### config.mk
export PLATFORM = ihp-sg13g2
export DESIGN_NAME = csr_trap_seq
export DESIGN_NICKNAME = d
export VERILOG_FILES = /design/src/rtl/csr_trap_seq.sv
export SDC_FILE = /design/constraint.sdc
export NUM_CORES = 1
export LEC_CHECK = 0
export ABC_CLOCK_PERIOD_IN_PS = 3100
export BUFFER_PORTS_ARGS = -buffer_cell sg13g2_buf_4
export CORE_MARGIN = 22
export CORE_UTILIZATION = 50
export DETAILED_ROUTE_END_ITERATION = 12
export HOLD_SLACK_MARGIN = 0.1
export PLACE_DENSITY = 0.87
export SYNTH_ARGS = -nofsm -noshare
export SYNTH_HDL_FRONTEND = slang
export SYNTH_SLANG_ARGS = --single-unit
### constraint.sdc
create_clock -name clk -period 3.1 [get_ports clk]
set_input_delay 0.62 -clock clk [delete_from_list [all_inputs] [get_ports clk]]
set_output_delay 0.62 -clock clk [all_outputs]
set_load 0.02 [all_outputs]
### src/rtl/csr_trap_seq.sv
// csr_trap_seq
// Sequences the CSR side effects of trap entry and MRET onto the csrfile's
// single sequencer write channel. Ordinary commit-stage CSR writes share the
// channel and win while the sequencer is idle. The block finishes each
// sequence with a one-cycle done pulse that carries the fetch redirect PC.
//
// Ports
//   clk, rst                        clock, asynchronous active-low reset
//   commit_req/addr/data            commit-stage CSR write request
//   commit_grant                    commit write forwarded this cycle
//   trap_valid/pc/cause/tval        trap entry request and its CSR values
//   mret_valid                      MRET request
//   req_ready                       trap/mret accepted when valid && ready
//   csrf_all_mstatus/mtvec/mepc_data  current CSR values from csrfile
//   seq_csrf_write_addr/data, seq_csrf_we  write channel to csrfile
//   seq_done, seq_redirect_pc       completion pulse and redirect target
//   seq_busy                        sequencer not idle
//
// Configuration
//   CSR_TRAP_MTVAL_EN  when defined, trap entry also writes mtval (done at
//                      T+5); otherwise mtval is skipped (done at T+4).
module csr_trap_seq #(
  parameter int ADDR_WIDTH = 12,
  parameter int DATA_WIDTH = 32
) (
  input  logic                  clk,
  input  logic                  rst,
  input  logic                  commit_req,
  input  logic [ADDR_WIDTH-1:0] commit_addr,
  input  logic [DATA_WIDTH-1:0] commit_data,
  output logic                  commit_grant,
  input  logic                  trap_valid,
  input  logic [DATA_WIDTH-1:0] trap_pc,
  input  logic [DATA_WIDTH-1:0] trap_cause,
  input  logic [DATA_WIDTH-1:0] trap_tval,
  input  logic                  mret_valid,
  output logic                  req_ready,
  input  logic [DATA_WIDTH-1:0] csrf_all_mstatus_data,
  input  logic [DATA_WIDTH-1:0] csrf_all_mtvec_data,
  input  logic [DATA_WIDTH-1:0] csrf_all_mepc_data,
  output logic [ADDR_WIDTH-1:0] seq_csrf_write_addr,
  output logic [DATA_WIDTH-1:0] seq_csrf_write_data,
  output logic                  seq_csrf_we,
  output logic                  seq_done,
  output logic [DATA_WIDTH-1:0] seq_redirect_pc,
  output logic                  seq_busy
);

  localparam logic [ADDR_WIDTH-1:0] ADDR_MSTATUS = ADDR_WIDTH'(12'h300);
  localparam logic [ADDR_WIDTH-1:0] ADDR_MEPC    = ADDR_WIDTH'(12'h341);
  localparam logic [ADDR_WIDTH-1:0] ADDR_MCAUSE  = ADDR_WIDTH'(12'h342);
  localparam logic [ADDR_WIDTH-1:0] ADDR_MTVAL   = ADDR_WIDTH'(12'h343);
  // Clears the two low bits: PCs and the mtvec base are word aligned.
  localparam logic [DATA_WIDTH-1:0] ALIGN_MASK   = {{(DATA_WIDTH-2){1'b1}}, 2'b00};

  typedef enum logic [2:0] {
    IDLE      = 3'd0,
    W_MEPC    = 3'd1,
    W_MCAUSE  = 3'd2,
    W_MTVAL   = 3'd3,
    W_MSTATUS = 3'd4,
    R_MSTATUS = 3'd5,
    DONE      = 3'd6
  } state_e;

  state_e                  state_r;
  logic [DATA_WIDTH-1:0]   pc_r;
  logic [DATA_WIDTH-1:0]   cause_r;
  logic                    done_r;
  logic [DATA_WIDTH-1:0]   redirect_r;
  logic                    grant_s;
  logic                    ready_s;
  logic                    we_s;
  logic [ADDR_WIDTH-1:0]   addr_s;
  logic [DATA_WIDTH-1:0]   data_s;

`ifdef CSR_TRAP_MTVAL_EN
  logic [DATA_WIDTH-1:0]   tval_r;
`else
  logic                    unused_tval_s;
  assign unused_tval_s = ^trap_tval;
`endif

  // Trap entry: MPIE <= MIE, MIE <= 0, MPP <= M-mode.
  function automatic logic [DATA_WIDTH-1:0] trap_mstatus(input logic [DATA_WIDTH-1:0] ms);
    logic [DATA_WIDTH-1:0] r;
    r        = ms;
    r[7]     = ms[3];
    r[3]     = 1'b0;
    r[12:11] = 2'b11;
    return r;
  endfunction

  // MRET: MIE <= MPIE, MPIE <= 1, MPP <= M-mode.
  function automatic logic [DATA_WIDTH-1:0] mret_mstatus(input logic [DATA_WIDTH-1:0] ms);
    logic [DATA_WIDTH-1:0] r;
    r        = ms;
    r[3]     = ms[7];
    r[7]     = 1'b1;
    r[12:11] = 2'b11;
    return r;
  endfunction

  // Sequencer FSM: request capture, state advance, done pulse and redirect.
  always_ff @(posedge clk or negedge rst) begin
    if (!rst) begin
      state_r    <= IDLE;
      pc_r       <= '0;
      cause_r    <= '0;
`ifdef CSR_TRAP_MTVAL_EN
      tval_r     <= '0;
`endif
      done_r     <= 1'b0;
      redirect_r <= '0;
    end else begin
      done_r <= 1'b0;
      case (state_r)
        IDLE: begin
          // Commit is older in program order, so it blocks acceptance.
          if (!commit_req && trap_valid) begin
            pc_r    <= trap_pc;
            cause_r <= trap_cause;
`ifdef CSR_TRAP_MTVAL_EN
            tval_r  <= trap_tval;
`endif
            state_r <= W_MEPC;
          end else if (!commit_req && mret_valid) begin
            state_r <= R_MSTATUS;
          end else begin
            state_r <= IDLE;
          end
        end
        W_MEPC:   state_r <= W_MCAUSE;
`ifdef CSR_TRAP_MTVAL_EN
        W_MCAUSE: state_r <= W_MTVAL;
`else
        W_MCAUSE: state_r <= W_MSTATUS;
`endif
        W_MTVAL:  state_r <= W_MSTATUS;
        W_MSTATUS: begin
          state_r    <= DONE;
          done_r     <= 1'b1;
          redirect_r <= csrf_all_mtvec_data & ALIGN_MASK;
        end
        R_MSTATUS: begin
          state_r    <= DONE;
          done_r     <= 1'b1;
          redirect_r <= csrf_all_mepc_data & ALIGN_MASK;
        end
        DONE:     state_r <= IDLE;
        default:  state_r <= IDLE;
      endcase
    end
  end

  // Write channel mux: commit pass-through in IDLE, sequencer writes otherwise.
  always_comb begin
    grant_s = 1'b0;
    ready_s = 1'b0;
    we_s    = 1'b0;
    addr_s  = '0;
    data_s  = '0;
    case (state_r)
      IDLE: begin
        if (rst && commit_req) begin
          grant_s = 1'b1;
          we_s    = 1'b1;
          addr_s  = commit_addr;
          data_s  = commit_data;
        end else begin
          ready_s = rst;
        end
      end
      W_MEPC: begin
        we_s   = 1'b1;
        addr_s = ADDR_MEPC;
        data_s = pc_r & ALIGN_MASK;
      end
      W_MCAUSE: begin
        we_s   = 1'b1;
        addr_s = ADDR_MCAUSE;
        data_s = cause_r;
      end
      W_MTVAL: begin
`ifdef CSR_TRAP_MTVAL_EN
        we_s   = 1'b1;
        addr_s = ADDR_MTVAL;
        data_s = tval_r;
`else
        we_s   = 1'b0;
`endif
      end
      // mstatus is taken live: only the sequencer writes it while busy.
      W_MSTATUS: begin
        we_s   = 1'b1;
        addr_s = ADDR_MSTATUS;
        data_s = trap_mstatus(csrf_all_mstatus_data);
      end
      R_MSTATUS: begin
        we_s   = 1'b1;
        addr_s = ADDR_MSTATUS;
        data_s = mret_mstatus(csrf_all_mstatus_data);
      end
      DONE:    we_s = 1'b0;
      default: we_s = 1'b0;
    endcase
  end

  assign commit_grant        = grant_s;
  assign req_ready           = ready_s;
  assign seq_csrf_we         = we_s;
  assign seq_csrf_write_addr = addr_s;
  assign seq_csrf_write_data = data_s;
  assign seq_done            = done_r;
  assign seq_redirect_pc     = redirect_r;
  assign seq_busy            = (state_r != IDLE);

endmodule

# After elaboration in Yosys (flattened, before gate mapping)
# Cells that the tools add are included.
# totals
register_bits	100
inputBits	241
output_inout_bits	81
wordCells	35
# op_classes
eq_ne	5
n_mux	14
reduce_logical	11
# ops
op	count
$pmux 32 s5	1
$pmux 32 s2	1
$pmux 12 s4	1
$mux 32	1
$mux 12	1
$pmux 3 s4	1
$eq 3x2->1 const B	2
$eq 3x3->1 const B	2
$mux 3	2
$mux 1	5
$reduce_or 2->1	2
$reduce_or 4->1	1
$eq 3x1->1 const B	1
$logic_and 1x1->1	3
$logic_not 3->1	1
$reduce_bool 3->1	1
$pmux 1 s2	1
$reduce_and 2->1	1
$reduce_bool 2->1	1
$logic_not 1->1	1

# Depth between registers and ports, before layout
# Gate-level depths: netlist (run 1).
# depth
ltp_word	5
mapped_depth	7
ltp_nobuf	3

# Least setup slack after synthesis (run 1)
# No wires, ideal clock.
# synth_path
path_type	input to output
start	input rst
end	output seq_csrf_write_addr[8]
t_arrival_ns	1.230
t_required_ns	2.480
slack_ns	1.250
cell_stages	5
path_buffers	2
cell_sequence	and2_1 buf_1 and2_1 buf_2 a21o_1
# synth_between
elab_chain_cells	3
# synth_lines
item	line_no	source
start, declared	27	input logic rst,
$logic_and 1x1->1	165	if (rst && commit_req) begin
$mux 12	165	
$pmux 12 s4	163	case (state_r)
end, declared	41	output logic [ADDR_WIDTH-1:0] seq_csrf_write_addr,
# No other way between the ends.

# Worst setup path after layout (run 1)
# layout_path
start	input rst
end	output seq_csrf_write_data[7]
# layout_between
elab_chain_cells	3
# layout_lines
item	line_no	source
$logic_and 1x1->1	165	
$mux 32	165	
$pmux 32 s5	163	
end, declared	42	output logic [DATA_WIDTH-1:0] seq_csrf_write_data,
# No other way between the ends.

==> out/results.txt, run 1 <==
Outcome: complete, but fails checks
Violated checks: fanout limit
DIE HEIGHT: 185 um
Clk sinks: 96
Final core utilization: 0.746
Crit Path Max Fanout: 8
Wire length on Metal3: 13700 um
Initial Util: 0.505
F_max: 423 MHz
Yosys reg bits: 96
CTS Buffer Depth: 2
Worst-Skew Late Latency: 290 ps
Detail Route Metal4 WL: 582 um
Cell variety after synth: 25
Setup violations, final: 0
Final TNS setup: 0 ps
Layout cell share with drive strength beyond 1: 0.337
Vias in the first global route: 5550
Port-buffer cells: 279
Min Hold Slack: 306 ps
Drt first pass iters: 4
Ant diodes: 0
Detailed placer's ending HPWL: 24300 um
Initial antenna violation count: 0
Top cells by area, synth: dfrbpq_1 (47%), mux2_1 (12%), a21oi_1 (8.2%)
Nets: 1127
Top-level port count: 322
Slowest stage cell on the critical path: and2_1
First-pass GRT wire length: 41800 um
Postcts setup bufs: 0
Sequential fraction of the synthesis area: 0.474
1st-iter DRT viols: 234
Hold Fails Final Rpt: 0
CTS tree: done
Rows: 37
Post-synthesis cell type with the largest combined area: dfrbpq_1
Worst-Margin Slew: 380 ps
RSZ-0062 raised after global routing: false
WL/cell: 32.0 um
Min-Delay Path Class: flop to flop
Largest net degree at the start of global routing: 17
Post-cts resize count: 0
Worst Skew: 3.30 ps
CTS root buf: buf_8
Post-synthesis cell area: 9930 um2
Max Cap Viol: 0
Total CTS buffers: 17
Drc violations: 0
Die X: 185 um
Die area: 34200 um2
Core area: 19700 um2
Htree depth: 4
CP Capture Type: output port
Tmin final: 2360 ps
Routability-driven placement congestion ratio: 0.623
Area growth from synthesis to layout: 47.8%
Post-Syn Instances: 557
Relative slew slack: 0.848
Post-Syn Area per Cell: 17.8 um2
Max-fanout violation count: 1
Slowest stage delay, CP: 200 ps
Crit-path cells: buf_4, and2_1, buf_1, buf_1, buf_1, and3_1, or3_1, buf_4
Routed Antenna Nets: 0
Clk pin slew, worst setup/hold paths: 30 ps
Via count: 5099
Worst setup SP type: input pin
Via-to-Cell Ratio: 5.77
Most frequent CP cell: buf_1
Data required time of the worst path: 2480 ps
Synthesis Warnings: 1
Metal2 WL: 14000 um
Total Wirelength: 28300 um
Area fraction of the dominant cell type after synthesis: 0.474
Worst path bufs/invs: 5
P per Cell Area: 426 nW/um2
Slew Viols, Final: 0
Tap cells: 0
Maximum vdd drop: 32.6 mV
Final period util: 0.762
Critical path's top delay family: buffers and inverters
Hold Buf Count CTS: 0
GRT Util Overall: 0.111
Static leakage: 469 nW
GRT overflow: 0
Crit path DAT: 1740 ps
CP Class: input pin to output port
[power breakdown]
part	internal (mW)	switching (mW)	total, mW
clock	0.771	0.358	1.13
combinational	1.20	1.19	2.40
sequential	2.51	0.220	2.73
total	4.49	1.77	6.26
[cell usage in the layout, fill, tap and decap left out, drive strengths merged]
cell type	Yosys	final
inv	3	3
nand3b	27	27
buf	54	380
and2	10	10
and3	54	54
mux2	63	63
xnor2	1	1
or2	4	4
nor3	2	2
nand2	31	31
nor2b	32	32
or3	27	27
tielo	1	2
nand3	17	17
nor2	33	33
nand2b	4	4
a21oi	90	90
o21ai	5	5
a21o	3	3
dfrbpq	96	96
[worst reg2reg max path, stage delays in order, from the launching register on]
cell,delay [ps]
dfrbpq_1,230
nor3_2,100
buf_1,230
buf_1,230
nand3b_1,380
buf_1,250
buf_1,220
mux2_1,190
[cell families (layout without fill, tap and decap cells)]
family,Yosys count,in the layout,synth area share
multiplexers,63,63,0.115
buffers and inverters,57,383,0.0695
AO/OA/AOI/OAI,98,98,0.0907
flip-flops,96,96,0.474
AND/OR/NAND/NOR,241,241,0.249
XOR/XNOR,1,1,0.00146
other,1,2,0.000731
[through the flow]
step / area (um2) / power, mW / setup WS [ps] / instances
floorplan: 9930 / 4.07 / 1250 / 558
global placement: 13900 / 5.05 / 769 / 867
detailed placement: 13900 / 5.14 / 734 / 867
CTS: 14700 / 6.28 / 729 / 884
global route: 14700 / 6.55 / 622 / 884
finish: 14700 / 6.26 / 737 / 884
[worst paths after layout]
check	slack, ps	from	endpoint	cells after the start
min in group asynchronous	550	rst	pc_r[13]$_DFFE_PN0P_	1
max reg2reg	1160	state_r[2]$_DFF_PN0_	cause_r[5]$_DFFE_PN0P_	7
max in group asynchronous	1520	rst	pc_r[21]$_DFFE_PN0P_	5
min	310	seq_redirect_pc[24]$_DFFE_PN0P_	seq_redirect_pc[24]$_DFFE_PN0P_	2
min reg2reg	310	seq_redirect_pc[24]$_DFFE_PN0P_	seq_redirect_pc[24]$_DFFE_PN0P_	2
max	740	rst	seq_csrf_write_data[7]	8
[final cells by class]
type / count / area [um2]
clock buffer: 17 / 749
multi-input combinational: 403 / 4530
inverter: 3 / 16.3
timing repair buffer: 363 / 4660
fill: 784 / 5000
tie: 2 / 14.5
sequential: 96 / 4700
[state kept, by name (all words and copies together), names as in the netlist]
register and flops:
seq_redirect_pc 30, pc_r 30, seq_done 1, cause_r 32, state_r 3
[synth_stat cells (all sizes together)]
library cell and n:
buf 54, inv 3, or3 27, o21ai 5, mux2 63, nor2b 32
nand3b 27, nor2 33, dfrbpq 96, or2 4, nor3 2, nand2 31
a21oi 90, nand3 17, xnor2 1, and3 54, a21o 3, and2 10
tielo 1, nand2b 4
[per-layer routing]
layer   global-route usage  part of all wire
Metal2               0.260              0.50
Metal5                   0                 0
Metal4                   0             0.021
Metal3               0.190              0.48
No activity file was read; power rests on OpenSTA's default activity.
==> inputs of run 2 (changes only) <==
==> config.mk (replaced) <==
export PLATFORM = ihp-sg13g2
export DESIGN_NAME = csr_trap_seq
export DESIGN_NICKNAME = d
export VERILOG_FILES = /design/src/rtl/csr_trap_seq.sv
export SDC_FILE = /design/constraint.sdc
export NUM_CORES = 1
export LEC_CHECK = 0
export ABC_CLOCK_PERIOD_IN_PS = 2400
export BUFFER_PORTS_ARGS = -buffer_cell sg13g2_buf_4
export CORE_MARGIN = 22
export CORE_UTILIZATION = 48
export DETAILED_ROUTE_END_ITERATION = 12
export HOLD_SLACK_MARGIN = 0.1
export PLACE_DENSITY = 0.84
export SYNTH_ARGS = -nofsm -noshare
export SYNTH_HDL_FRONTEND = slang
export SYNTH_SLANG_ARGS = --single-unit
==> constraint.sdc (replaced) <==
create_clock -name clk -period 2.4 [get_ports clk]
set_input_delay 0.48 -clock clk [delete_from_list [all_inputs] [get_ports clk]]
set_output_delay 0.48 -clock clk [all_outputs]
set_load 0.02 [all_outputs]
==> out/results.txt, run 2 (synthesis gave the netlist of run 1 again) <==
Metal2 WL: 13900 um (-1.0%)
Data required time of the worst path: 1920 ps (-560 ps)
1st-iter DRT viols: 237 (+1.3%)
Static leakage: 482 nW (+2.7%)
Drc violations: 0 (unchanged)
Hold endpoint: seq_redirect_pc[19]$_DFFE_PN0P_
Critical path's top delay family: simple AND/OR/NAND/NOR gates
Top-level port count: 322 (unchanged)
Tmin final: 2080 ps
RSZ-0062 raised after global routing: false
CTS Buffer Depth: 2 (unchanged)
Nets: 1127 (unchanged)
Final period util: 0.866
Worst path bufs/invs: 3 (-2)
Min-Delay Path Class: flop to flop
Slowest stage delay, CP: 300 ps (+100 ps)
Worst reg2reg startpoint: state_r[0]$_DFF_PN0_
Max Cap Viol: 0 (unchanged)
Crit Path Max Fanout: 8 (unchanged)
F_max: 481 MHz
Htree depth: 4 (unchanged)
GRT Util Overall: 0.106 (-0.00472)
CP Class: flop to output port
DIE HEIGHT: 188 um (+1.6%)
Clk pin slew, worst setup/hold paths: 30 ps (about the same)
Outcome: complete, but fails checks
CTS tree: done
Hold Buf Count CTS: 0 (unchanged)
Drt first pass iters: 4 (unchanged)
Hold Fails Final Rpt: 0 (unchanged)
Total Wirelength: 27900 um (-1.6%)
Worst setup SP type: flop
Routed Antenna Nets: 0 (unchanged)
Post-cts resize count: 0 (unchanged)
Slowest stage cell on the critical path: nor2b_1
First-pass GRT wire length: 41800 um (about the same)
Clk sinks: 96 (unchanged)
Detailed placer's ending HPWL: 24200 um (-0.40%)
Worst-Skew Late Latency: 290 ps (about the same)
Worst-Margin Slew: 404 ps (+23.7 ps)
CP Capture Type: output port
Rows: 37 (unchanged)
Port-buffer cells: 279 (unchanged)
Die X: 188 um (+1.6%)
Via count: 5036 (-1.2%)
Crit-path cells: nor2b_1, buf_2, buf_1, and3_1, or3_1, buf_4
Hold path start: seq_redirect_pc[19]$_DFFE_PN0P_
Total CTS buffers: 17 (unchanged)
Final TNS setup: 0 ps (unchanged)
Max reg flops: 32 (unchanged)
Violated checks: fanout limit
Largest net degree at the start of global routing: 17 (unchanged)
Pre-CTS WS: 520 ps (-214 ps)
Final worst slack: 322 ps (-414 ps)
Reg2reg end: pc_r[5]$_DFFE_PN0P_
R2r setup slk: 550 ps (-610 ps)
Hold Path Depth: 2 (unchanged)
CTS root buf: buf_8
Ant diodes: 0 (unchanged)
Final instance area: 14700 um2 (+0.15%)
Top layer reached by signal wires: Metal4
Relative slew slack: 0.839 (-0.00947)
Routability-driven placement congestion ratio: 0.641 (+2.9%)
Area growth from synthesis to layout: 48.0%
Via-to-Cell Ratio: 5.70 (-1.2%)
Commonest non-fill, non-tap cell in the layout: buf_4
Initial antenna violation count: 0 (unchanged)
Maximum vdd drop: 5.07 mV (-84%)
Wire length on Metal3: 13500 um (-1.2%)
Vias in the first global route: 5512 (-0.68%)
P per Cell Area: 549 nW/um2 (+29%)
GRT overflow: 0 (unchanged)
Crit path DAT: 1600 ps (-140 ps)
Max-fanout violation count: 1 (unchanged)
Most frequent cells in the layout: buf_4 (279), dfrbpq_1 (96), a21oi_1 (90)
Tap cells: 0 (unchanged)
Postcts setup bufs: 0 (unchanged)
Placed cell area: 13900 um2 (+0.16%)
Die area: 35300 um2 (+3.2%)
Most flop-heavy register: cause_r
R2R cell count: 6 (-1)
Setup violations, final: 0 (unchanged)
Detail Route Metal4 WL: 438 um (-25%)
Initial Util: 0.495 (-0.0101)
Worst Skew: 7.99 ps (+4.69 ps)
Core area: 20100 um2 (+2.0%)
WL/cell: 31.5 um (-1.6%)
Layout cell share with drive strength beyond 1: 0.342 (+0.00452)
Slew Viols, Final: 0 (unchanged)
-- run 2: changes by cell type in the layout (fill, tap and decap cells not counted) --
cell | before | now
buf_1 | 83 | 79
buf_2 | 1 | 4
buf_8 | 1 | 2
-- run 2: how the worst max path moves through the flow --
stage                              start  cells past startpoint  slack, ps                       to
CTS                 state_r[0]$_DFF_PN0_                      6        290  seq_csrf_write_data[10]
global placement              commit_req                      6        560   seq_csrf_write_addr[6]
floorplan                            rst                      5        830   seq_csrf_write_addr[8]
finish              state_r[0]$_DFF_PN0_                      6        320  seq_csrf_write_data[10]
global route        state_r[0]$_DFF_PN0_                      6        170  seq_csrf_write_data[10]
detailed placement            commit_req                      6        520   seq_csrf_write_addr[6]
-- run 2: where the power goes --
group | total, mW | internal (mW) | switching [mW]
logic | 3.08 | 1.56 | 1.52
registers | 3.53 | 3.24 | 0.288
clock network | 1.46 | 0.996 | 0.459
-- run 2: layer usage --
| layer | vias up | GRT usage |
|---|---|---|
| Metal3 | 60 | 0.181 |
| Metal5 | - | 0 |
| Metal2 | 2305 | 0.248 |
| Metal1 | 2671 | - |
| Metal4 | 0 | 0.000628 |
-- run 2: tightest hold or removal path: cells and delay by family (launching register included) --
family / cells / cell delay [ps]
AO/OA/AOI/OAI: 1 / 40
flip-flops: 1 / 170
AND/OR/NAND/NOR: 1 / 60
-- run 2: final cells by class --
cell class	count	area (um2)
clock buffers	17	749
fillers	866	5380
inverters	3	16.3
multi-input cells	403	4530
flip-flops and latches	96	4700
tie cells	2	14.5
repair buffers	363	4680
-- run 2: stage by stage --
stage / total power [mW] / utilization / hold slack [ps] / cells
final: 8.07 / 0.732 / 303 / 884
after global routing: 8.46 / 0.732 / 316 / 884
after CTS: 8.11 / 0.732 / 306 / 884
after detailed placement: 6.63 / 0.695 / 295 / 867
after global placement: 6.52 / 0.695 / 295 / 867
after floorplan: 5.25 / - / 298 / 558
==> inputs of run 3 (changes only) <==
--- a/config.mk
+++ b/config.mk
@@ -10,7 +10,9 @@
 export CORE_MARGIN = 22
 export CORE_UTILIZATION = 48
 export DETAILED_ROUTE_END_ITERATION = 12
+export GPL_TIMING_DRIVEN = 0
 export HOLD_SLACK_MARGIN = 0.1
+export MAX_ROUTING_LAYER = Metal4
 export PLACE_DENSITY = 0.84
 export SYNTH_ARGS = -nofsm -noshare
 export SYNTH_HDL_FRONTEND = slang
==> out/results.txt, run 3 (synthesis gave the netlist of run 1 again) <==
1st-iter DRT viols: 316 (+33%)
Worst Skew: 14.4 ps (+6.45 ps)
GRT Util Overall: 0.168 (+0.0624)
First-pass GRT wire length: 47300 um (+13%)
Clk sinks: 96 (unchanged)
Initial antenna violation count: 0 (unchanged)
Clk pin slew, worst setup/hold paths: 30 ps (about the same)
Routed Antenna Nets: 0 (unchanged)
Reg power frac: 0.417 (-0.021)
Setup violations, final: 0 (unchanged)
Most frequent cells in the layout: buf_4 (280), buf_1 (100), dfrbpq_1 (96)
Drc violations: 0 (unchanged)
Nets: 1163 (+3.2%)
RSZ-0062 raised after global routing: false
Relative slew slack: 0.784 (-0.0547)
Largest net degree at the start of global routing: 17 (unchanged)
Port-buffer cells: 279 (unchanged)
Routability-driven placement congestion ratio: 0.796 (+24%)
Worst setup SP type: flop
Hold Path Depth: 2 (unchanged)
CTS tree: done
Initial Util: 0.495 (unchanged)
Tap cells: 0 (unchanged)
Commonest non-fill, non-tap cell in the layout: buf_4
Data required time of the worst path: 1920 ps (about the same)
Tmin final: 2250 ps (+173 ps)
CTS root buf: buf_8
Die X: 188 um (unchanged)
F_max: 444 MHz (-7.7%)
Psw: 2.51 mW (+10%)
Worst-Margin Slew: 541 ps (+137 ps)
Rows: 37 (unchanged)
Placed cell area: 14500 um2 (+3.8%)
Layout cell share with drive strength beyond 1: 0.346 (+0.00402)
Final Instance Count excl. Fillers: 920 (+4.1%)
P per Cell Area: 555 nW/um2 (+1.1%)
Most flop-heavy register: cause_r
Htree depth: 4 (unchanged)
Max Cap Viol: 0 (unchanged)
Min-Delay Path Class: flop to flop
Slew Viols, Final: 0 (unchanged)
Static leakage: 459 nW (-4.7%)
CTS Buffer Depth: 2 (unchanged)
Worst-Skew Late Latency: 300 ps (about the same)
Final instance area: 15200 um2 (+3.6%)
Hold Fails Final Rpt: 0 (unchanged)
Core area: 20100 um2 (unchanged)
Area growth from synthesis to layout: 53.3%
Crit Path Max Fanout: 8 (unchanged)
Combinational share of power: 0.407 (+0.025)
CP Class: flop to output port
Fraction of power spent switching nets: 0.297 (+0.0155)
Via-to-Cell Ratio: 6.04 (+6.0%)
Maximum vdd drop: 6.93 mV (+37%)
Total CTS buffers: 17 (unchanged)
Total Wirelength: 32600 um (+17%)
CP Capture Type: output port
Ant diodes: 0 (unchanged)
Via count: 5555 (+10%)
Drt first pass iters: 5 (+1)
Top-level port count: 322 (unchanged)
Crit path DAT: 1770 ps (+170 ps)
Internal: 5.94 mW (+2.4%)
Min Hold Slack: 309 ps (+6.18 ps)
Placed cells: 904 (+4.3%)
GRT overflow: 0 (unchanged)
Violated checks: fanout limit
Final period util: 0.938 (+0.0722)
Die area: 35300 um2 (unchanged)
Max-fanout violation count: 1 (unchanged)
Clock power frac: 0.176 (-0.004)
Max reg flops: 32 (unchanged)
R2R cell count: 10 (+4)
WL/cell: 35.4 um (+12%)
Detailed placer's ending HPWL: 27500 um (+14%)
Outcome: complete, but fails checks
Vias in the first global route: 5985 (+8.6%)
DIE HEIGHT: 188 um (unchanged)
[run 3: cell types whose count changed in the layout (fill, tap and decap cells not counted)]
cell / delta
buf_1: +21
buf_8: +1
buf_2: +7
buf_16: +6
and2_1: -1
and2_2: +1
buf_4: +1
[run 3: final cells by class]
class | instances | area (um2)
clock buffers | 17 | 749
multi-input cells | 403 | 4530
inverters | 3 | 16.3
repair buffers | 346 | 4540
fillers | 830 | 4850
plain buffers | 53 | 666
flip-flops and latches | 96 | 4700
tie cells | 2 | 14.5
[run 3: path summary, 6_finish.rpt]
check | from | end | slack (ps)
setup / recovery | state_r[0]$_DFF_PN0_ | seq_csrf_write_data[19] | 150
hold / removal | seq_redirect_pc[30]$_DFFE_PN0P_ | seq_redirect_pc[30]$_DFFE_PN0P_ | 310
setup reg to reg | state_r[0]$_DFF_PN0_ | cause_r[5]$_DFFE_PN0P_ | 370
max in group asynchronous | rst | cause_r[5]$_DFFE_PN0P_ | 1250
hold reg to reg | seq_redirect_pc[30]$_DFFE_PN0P_ | seq_redirect_pc[30]$_DFFE_PN0P_ | 310
min in group asynchronous | rst | seq_redirect_pc[7]$_DFFE_PN0P_ | 550
[run 3: repair_timing]
action / in CTS / in global routing
setup endpoints to repair: 38 / 31
resized for setup: 5 / 0
setup buffers: 1 / 0
hold buffers: 0 / 0
pin swaps: 1 / 1
[run 3: metrics by stage]
step	utilization	TNS [ps]	total power, mW	worst slack (ps)
after global routing	0.758	0	8.78	43.4
after detailed placement	0.721	-6700	6.93	-264
after CTS	0.759	0	8.44	19.6
after global placement	0.697	-2990	6.65	-116
after floorplan	-	0	5.25	830
final	0.758	0	8.44	149
[run 3: critical path, cell delays in order (launching register included)]
cell and delay (ps):
dfrbpq_1 170, buf_4 90, nor3_2 130, buf_8 110, buf_1 210, buf_1 170
buf_1 220, and3_1 180, or3_1 90, buf_4 100
[run 3: routing by layer]
layer / wire, um / GRT usage / vias up
Metal5: 0 / - / -
Metal4: 790 / 0.00176 / 0
Metal3: 15300 / 0.202 / 131
Metal2: 16500 / 0.291 / 2675
Metal1: - / - / 2749
[run 3: power by group through the flow]
| stage | combinational (mW) | clock (mW) | sequential, mW |
|---|---|---|---|
| 2_1_floorplan | 1.67 | 0 | 3.58 |
| 3_3_place_gp | 3.15 | 0 | 3.50 |
| 3_5_place_dp | 3.40 | 0 | 3.53 |
| 4_1_cts | 3.43 | 1.49 | 3.52 |
| 5_1_grt | 3.66 | 1.55 | 3.57 |
| 6_report | 3.44 | 1.49 | 3.52 |
